### src/rtl/rv32i_pkg.sv
// Shared RV32I fetch definitions: datapath width, the canonical NOP,
// fetch FSM encoding and the packed {pc, instr} queue entry.
package rv32i_pkg;

    localparam int          XLEN      = 32;
    localparam logic [31:0] INSTR_NOP = 32'h0000_0013;

    localparam logic [0:0]  FS_BOOT   = 1'b0;
    localparam logic [0:0]  FS_RUN    = 1'b1;

    typedef struct packed {
        logic [XLEN-1:0] pc;
        logic [XLEN-1:0] instr;
    } fetch_entry_t;

endpackage

### src/rtl/fetch_fifo.sv
// Synchronous fetch queue with flush. The head entry and its valid flag are
// registered so the decode-side outputs never see a combinational path.
module fetch_fifo
    import rv32i_pkg::*;
#(
    parameter  int DEPTH = 2,
    localparam int CW    = $clog2(DEPTH + 1),
    localparam int PW    = $clog2(DEPTH)
) (
    input  logic              clock,
    input  logic              reset_n,
    input  logic              flush,
    input  logic              push,
    input  fetch_entry_t      push_data,
    input  logic              pop,
    output logic              head_valid,
    output fetch_entry_t      head_data,
    output logic [CW-1:0]     count
);

    logic [PW-1:0] rd_ptr_q, rd_ptr_d;
    logic [PW-1:0] wr_ptr_q, wr_ptr_d;
    logic [CW-1:0] count_q, count_d;
    fetch_entry_t  head_q, head_d;
    logic          valid_q, valid_d;
    logic          do_push;
    logic          do_pop;
    fetch_entry_t  mem_view [DEPTH];

    assign do_push = push & ~flush & (count_q < CW'(DEPTH));
    assign do_pop  = pop  & ~flush & (count_q != '0);

    for (genvar gi = 0; gi < DEPTH; gi++) begin : g_entry
        fetch_entry_t entry_q;

        always_ff @(posedge clock or negedge reset_n) begin
            if (!reset_n) begin
                entry_q <= '0;
            end else if (do_push && (wr_ptr_q == PW'(gi))) begin
                entry_q <= push_data;
            end
        end

        assign mem_view[gi] = entry_q;
    end

    always_comb begin
        rd_ptr_d = rd_ptr_q;
        wr_ptr_d = wr_ptr_q;
        count_d  = count_q;
        head_d   = head_q;
        if (flush) begin
            rd_ptr_d = '0;
            wr_ptr_d = '0;
            count_d  = '0;
        end else begin
            rd_ptr_d = rd_ptr_q + PW'(do_pop);
            wr_ptr_d = wr_ptr_q + PW'(do_push);
            count_d  = count_q + CW'(do_push) - CW'(do_pop);
            // A push landing in the slot that becomes the head bypasses storage.
            if (do_push && (wr_ptr_q == rd_ptr_d)) begin
                head_d = push_data;
            end else begin
                head_d = mem_view[rd_ptr_d];
            end
        end
        valid_d = (count_d != '0);
    end

    always_ff @(posedge clock or negedge reset_n) begin
        if (!reset_n) begin
            rd_ptr_q <= '0;
            wr_ptr_q <= '0;
            count_q  <= '0;
            head_q   <= '0;
            valid_q  <= 1'b0;
        end else begin
            rd_ptr_q <= rd_ptr_d;
            wr_ptr_q <= wr_ptr_d;
            count_q  <= count_d;
            head_q   <= head_d;
            valid_q  <= valid_d;
        end
    end

    assign head_valid = valid_q;
    assign head_data  = head_q;
    assign count      = count_q;

endmodule

### src/rtl/instr_fetch_rv32i.sv
// RV32I fetch unit: drives PC to a falling-edge ROM, captures INSTR on the
// next rising edge into a small queue, and hands entries to decode.
module instr_fetch_rv32i
    import rv32i_pkg::*;
#(
    parameter logic [31:0] RESET_PC = 32'h0000_0000,
    parameter int          DEPTH    = 2
) (
    input  logic        clock,
    input  logic        reset_n,
    output logic [31:0] PC,
    input  logic [31:0] INSTR,
    input  logic        fetch_en,
    input  logic        redirect_valid,
    input  logic [31:0] redirect_pc,
    output logic        out_valid,
    output logic [31:0] out_pc,
    output logic [31:0] out_instr,
    input  logic        out_ready
);

    localparam int CW = $clog2(DEPTH + 1);

    logic [0:0]    state_q, state_d;
    logic [31:0]   pc_q, pc_d;
    logic          capture;
    logic          flush;
    logic          pop;
    logic [CW-1:0] count;
    fetch_entry_t  push_data;
    fetch_entry_t  head_data;
    logic          head_valid;
    logic          unused_redirect_lsbs;

    assign unused_redirect_lsbs = ^redirect_pc[1:0];

    // Capture looks only at the current count, never at out_ready.
    always_comb begin
        state_d = state_q;
        pc_d    = pc_q;
        capture = 1'b0;
        flush   = 1'b0;
        if (redirect_valid) begin
            flush   = 1'b1;
            pc_d    = {redirect_pc[31:2], 2'b00};
            state_d = FS_RUN;
        end else if (state_q == FS_BOOT) begin
            state_d = FS_RUN;
        end else if (fetch_en && (count < CW'(DEPTH))) begin
            capture = 1'b1;
            pc_d    = pc_q + 32'd4;
        end
    end

    assign pop       = head_valid & out_ready & ~redirect_valid;
    assign push_data = '{pc: pc_q, instr: INSTR};

    always_ff @(posedge clock or negedge reset_n) begin
        if (!reset_n) begin
            state_q <= FS_BOOT;
            pc_q    <= RESET_PC;
        end else begin
            state_q <= state_d;
            pc_q    <= pc_d;
        end
    end

    fetch_fifo #(
        .DEPTH (DEPTH)
    ) u_fifo (
        .clock      (clock),
        .reset_n    (reset_n),
        .flush      (flush),
        .push       (capture),
        .push_data  (push_data),
        .pop        (pop),
        .head_valid (head_valid),
        .head_data  (head_data),
        .count      (count)
    );

    assign PC        = pc_q;
    assign out_valid = head_valid;
    assign out_pc    = head_data.pc;
    assign out_instr = head_data.instr;

endmodule

### config.mk
export PLATFORM = asap7
export DESIGN_NAME = instr_fetch_rv32i
export DESIGN_NICKNAME = d
export VERILOG_FILES = /design/src/rtl/rv32i_pkg.sv /design/src/rtl/fetch_fifo.sv /design/src/rtl/instr_fetch_rv32i.sv
export SDC_FILE = /design/constraint.sdc
export NUM_CORES = 1
export LEC_CHECK = 0
export BUFFER_PORTS_ARGS = -buffer_cell BUFx2_ASAP7_75t_R
export CAP_MARGIN = 10
export CORE_UTILIZATION = 35
export CORNER = WC
export DETAILED_ROUTE_END_ITERATION = 10
export GPL_TIMING_DRIVEN = 0
export PLACE_DENSITY = 0.6
export SLEW_MARGIN = 10
export SYNTH_ARGS = -nofsm -noshare
export SYNTH_HDL_FRONTEND = slang
export SYNTH_HIERARCHICAL = 1
export SYNTH_MINIMUM_KEEP_SIZE = 0
export SYNTH_SLANG_ARGS = --single-unit
### constraint.sdc
# times in ps, capacitances in fF
create_clock -name clock -period 840 [get_ports clock]
set_input_delay 168 -clock clock [delete_from_list [all_inputs] [get_ports clock]]
set_output_delay 168 -clock clock [all_outputs]
set_load 2 [all_outputs]
After elaboration in Yosys (flattened, before gate mapping) --
Cells that the tools add are included.
Storage, ports and cells: register bits after elaboration 230, output and inout bits 97, word-level logic and storage cells 53
Operators by class: add/sub/neg operators 5, magnitude comparators 2, equal/unequal tests 1, multiplexer cells 14, bitwise operators 10, reductions and logical operators 9
Operators with widths (number):
- $mux W64 | 4
- $mux W32 | 3
- $add A32 B3 Y32 const B | 1
- $reduce_bool A2 Y1 | 4
- $and A1 B1 Y1 | 6
- $mux W1 | 6
- $logic_and A1 B1 Y1 | 4
- $not A1 Y1 | 3
- $add A1 B1 Y1 | 2
- $add A2 B1 Y2 | 1
- $ge A2 B2 Y1 const B | 1
- $lt A2 B2 Y1 const B | 1
- $mux W2 | 1
- $not A1 Y2 | 1
- $reduce_and A2 Y1 | 1
- $sub A2 B1 Y2 | 1
- $eq A1 B1 Y1 | 1

Longest topological paths before layout --
word-level depth 11, depth in mapped cells 11, depth with buffers taken out 7

Modules after synthesis --
Netlist, hierarchy kept.
By module, submodules not included:
- fetch_fifo | times used 1, cells each 1107, area each 151.617 µm², sequential area each 74.679 µm²
- instr_fetch_rv32i | times used 1, cells each 254, area each 34.715 µm², sequential area each 11.751 µm²

Worst setup path before layout --
Ideal clock, no wire load.
kind in2reg, start in redirect_valid, end reg u_fifo/g_entry[1].entry_q[47] (netlist bit), arrival 646.5 ps, data required time 805.2 ps, path slack 158.7 ps, cell stages on the path 11, cell sequence BUFx2 -> OR4x1 -> BUFx2 -> INVx1 -> BUFx2 -> AND2x2 -> AND2x4 -> BUFx3 -> BUFx2 -> AND3x1 -> AO21x1
RTL lines:
- from (decl) | RTL line instr_fetch_rv32i.sv:14 | input logic redirect_valid,
- $mux W1 | RTL line instr_fetch_rv32i.sv:43 | if (redirect_valid) begin
- via capture | RTL line instr_fetch_rv32i.sv:26 | logic capture;
- $and A1 B1 Y1 (2 in a row) | RTL line fetch_fifo.sv:30 | assign do_push = push & ~flush & (count_q < CW'(DEPTH));
- $logic_and A1 B1 Y1 | RTL line fetch_fifo.sv:39 | end else if (do_push && (wr_ptr_q == PW'(gi))) begin
- to (signal assigned) | RTL line fetch_fifo.sv:40 | entry_q <= push_data;
- to (decl) | RTL line fetch_fifo.sv:34 | fetch_entry_t entry_q;
The timed path passes the listed nets, and every way through them passes these cells. A chain may end at the register's enable or synchronous reset.

Worst setup path after layout --
start reg u_fifo.count_q[1], in the netlist u_fifo/count[1], end reg u_fifo/g_entry[0].entry_q[47] (netlist bit)
On the way: longest elaborated chain between the ends 8
Ends and longest elaborated chain:
- from (decl) | RTL line fetch_fifo.sv:23 | logic [CW-1:0] count_q, count_d;
- from (signal assigned) | RTL line fetch_fifo.sv:80 | count_q <= count_d;
- $lt A2 B2 Y1 | RTL line instr_fetch_rv32i.sv:49 | end else if (fetch_en && (count < CW'(DEPTH))) begin
- $logic_and A1 B1 Y1 | RTL line instr_fetch_rv32i.sv:49
- $mux W1 | RTL line instr_fetch_rv32i.sv:49
- $mux W1 | RTL line instr_fetch_rv32i.sv:47 | end else if (state_q == FS_BOOT) begin
- $mux W1 | RTL line instr_fetch_rv32i.sv:43
- via capture | RTL line instr_fetch_rv32i.sv:26
- $and A1 B1 Y1 (2 in a row) | RTL line fetch_fifo.sv:30
- $logic_and A1 B1 Y1 | RTL line fetch_fifo.sv:39
- to (signal assigned) | RTL line fetch_fifo.sv:40
- to (decl) | RTL line fetch_fifo.sv:34
The timed path passes the listed nets, and every way through them passes these cells.

==> impl_results.md <==
* Total CTS buffers at 16
* Setup TNS Final at 0 ps
* Share of layout cells above drive strength 1 at between 30 and 40%
* M4 Use GR at under 10%
* Crit path DAT at 889 ps
* Die Footprint at 629 µm²
* Vias in the first global route at 13100
* Rows at 85
* M2 GRT Util at 24.6%
* Required time worst endpoint at 924 ps
* Min Clock Period, post-route at 806 ps
* Routed vias at 14800
* Post-CTS setup buffer count at 0
* FF+latch count, synth at about 230
* Distinct cell type count after synthesis at 40
* Final wirelength at 5.27 mm
* Die W at 25.1 µm
* Startpoint types: flop
* Endpoints failing setup at 0
* Pwr dens at roughly 3000 nW/µm²
* Initial Util at 35.3%
* Critical path class: reg -> reg
* Pwr Total at roughly 0.00068 W
* Peak fanout along the critical path at 13
* Mapped Area at 186 µm²
* DR pass1 iterations at 4
* Fmax at 1240 MHz
* GRT busiest layer: M2
* Hold_ws at between 70 and 80 ps
* Top cells by area, synth: DFFASRHQNx1 (46%), OA211x2 (8.3%), AO21x1 (6.9%)
* Port bufs at 160
* Peak VDD IR at approximately 1200 µV
* Avg WL per Cell at 2.69 µm
* Mean Syn Cell Area at 0.137 µm²
* Residual DRC at 0
* CTS resizes at 0
* Async set-reset flop share out of synthesis at 100%
* Ant. Diodes at 0
* Ports at 166
* CTS Hold Bufs at 0
* Initial DRC Count at 411
* Antenna viol nets, final at 0
* Final net count at 1846
* Slew Limit Fails at 0
* Part of the cycle the worst path needs at 95.9%
* Max Cap Viol at 0
* Clock skew at 11.1 ps
* Detailed placer's ending HPWL at 3.64 mm
* Worst Tran Pin Value at approximately 150 ps
* CTS max path bufs at 3
* Cells after Synth at 1361
* Pin count of the biggest net entering global routing at 63
* Via density per instance at 7.58
* GR Overflow Total at 0
* Slew margin rel. at 51.8%
* Ys flop type: DFFASRHQNx1
* First-pass GRT wire length at 7.77 mm
* Total track usage at roughly a tenth
* Worst-Skew Late Latency at ~120 ps
* CTS tree: done
* Core area at between 500 and 600 µm²
* Clock Sinks at 228
* Warnings from Yosys at 33
* Area leader, netlist: DFFASRHQNx1
* Worst setup EP type: flop
* P&R area growth vs syn at 18.9%
* RSZ-0062 raised after global routing: no
* Status: complete, no violations
* Clock H-tree levels at 1
* Lkg Pwr at 2380 nW
* Post-synthesis sequential area ratio at between 40% and 50%
* Hold crit path type: in -> async
* Clk pin slew, worst setup/hold paths at 24 ps
* Gpl congestion at 0.565
* Clock root cell: BUFx8
* Final hold vios at 0
* Synth top area share at 46.4%
* Die height at roughly 25 µm
* M3 usage at 20.3%
[layout make-up]
| type | instances | area (µm²) |
|---|---|---|
| plain buffers | 122 | 10.1 |
| clock buffers | 21 | 5.67 |
| clock inverters | 6 | 0.758 |
| fillers | 2664 | 306 |
| inverters | 236 | 10.3 |
| multi-input cells | 772 | 79.3 |
| flip-flops and latches | 228 | 86.4 |
| well taps | 170 | 4.96 |
| tie cells | 237 | 10.4 |
| repair buffers | 164 | 13.5 |
[cells by family (layout without fill, tap and decap cells)]
logic type             after synthesis  in the layout  synth area share [%]
AO/OA/AOI/OAI                      338            338                  20.2
XOR/XNOR                             6              6                 0.524
AND/OR/NAND/NOR                    428            428                  21.8
buffers and inverters              358            549                  11.0
flip-flops                         228            228                  46.4
other                                3            237                0.0704
[final timing paths]
path / slack [ps] / start / depth (start not counted) / to
worst max-delay path: 34 / u_fifo/count[1] / 11 / u_fifo/g_entry[0].entry_q[47]
worst min register to register: 102 / u_fifo/g_entry[1].entry_q[11] / 2 / u_fifo/g_entry[1].entry_q[11]
max in group asynchronous: 617 / reset_n / 3 / u_fifo/head_data[49]
min in group clock: 86 / INSTR[31] / 2 / u_fifo/g_entry[1].entry_q[31]
worst max register to register: 34 / u_fifo/count[1] / 11 / u_fifo/g_entry[0].entry_q[47]
worst min-delay path: 77 / reset_n / 2 / u_fifo/head_data[9]
[worst max-delay path: stages, from the launching register on]
cell         delay [ps]
DFFASRHQNx1         118
INVx1                69
OR4x1                68
BUFx2                56
INVx1                70
BUFx2                86
AND2x2               57
AND3x1               38
BUFx2                57
BUFx2                72
AND2x2               45
AO21x1               23
[registers in the layout, indices dropped and copies added (netlist names)]
| register | count |
|---|---|
| u_fifo/count | 2 |
| u_fifo/g_entry.entry_q | 128 |
| u_fifo/wr_ptr_q | 1 |
| u_fifo/head_valid | 1 |
| state_q | 1 |
| PC | 30 |
| u_fifo/head_data | 64 |
| u_fifo/rd_ptr_q | 1 |
[where the power goes]
group          internal, W  switching (W)
logic            0.0000900      0.0000991
clock network     0.000114      0.0000970
registers         0.000259      0.0000176
[cells in the mapped netlist (all sizes together) (5+ instances only)]
cell and number:
AND2 145, AND3 71, AND4 68, AND5 5, AO21 146, AO22 9, AO221 6, AO31 12
BUF 122, DFFASRHQN 228, INV 236, NAND2 5, NOR2 11, NOR3 5, OA21 9, OA211 133
OA31 6, OAI21 6, OR2 10, OR3 16, OR4 80, OR5 12, XNOR2 5
[layer usage]
layer / up-vias / wire (µm)
M6: 0 / 0
M5: 0 / 107
M7: - / 0
M3: 1010 / 2550
M1: 5284 / -
M4: 108 / 504
M2: 8434 / 2100
[layout by cell type (no fill, tap or decap), drive strengths merged, types with 8 or more instances in the layout]
cell type | Yosys | final
AO31 | 12 | 12
TIELO | 1 | 8
OA211 | 133 | 133
AND4 | 68 | 68
AND2 | 145 | 145
OA21 | 9 | 9
INV | 236 | 241
OR4 | 80 | 80
DFFASRHQN | 228 | 228
OR3 | 16 | 16
AO21 | 146 | 146
AO22 | 9 | 9
BUF | 122 | 307
OR2 | 10 | 10
AND3 | 71 | 71
NOR2 | 11 | 11
OR5 | 12 | 12
TIEHI | 2 | 229
[metrics by stage]
| step | utilization, % | setup WS [ps] | cell area, µm² | cells |
|---|---|---|---|---|
| after floorplan | - | 159 | 197 | 1595 |
| after global placement | 40.4 | -97.2 | 213 | 1925 |
| after detailed placement | 40.7 | 1.41 | 215 | 1929 |
| after CTS | 41.9 | 42.4 | 221 | 1956 |
| after global routing | 41.9 | 13.0 | 221 | 1956 |
| final | 41.9 | 34.4 | 221 | 1956 |
Power figures use the tool's default switching activity.
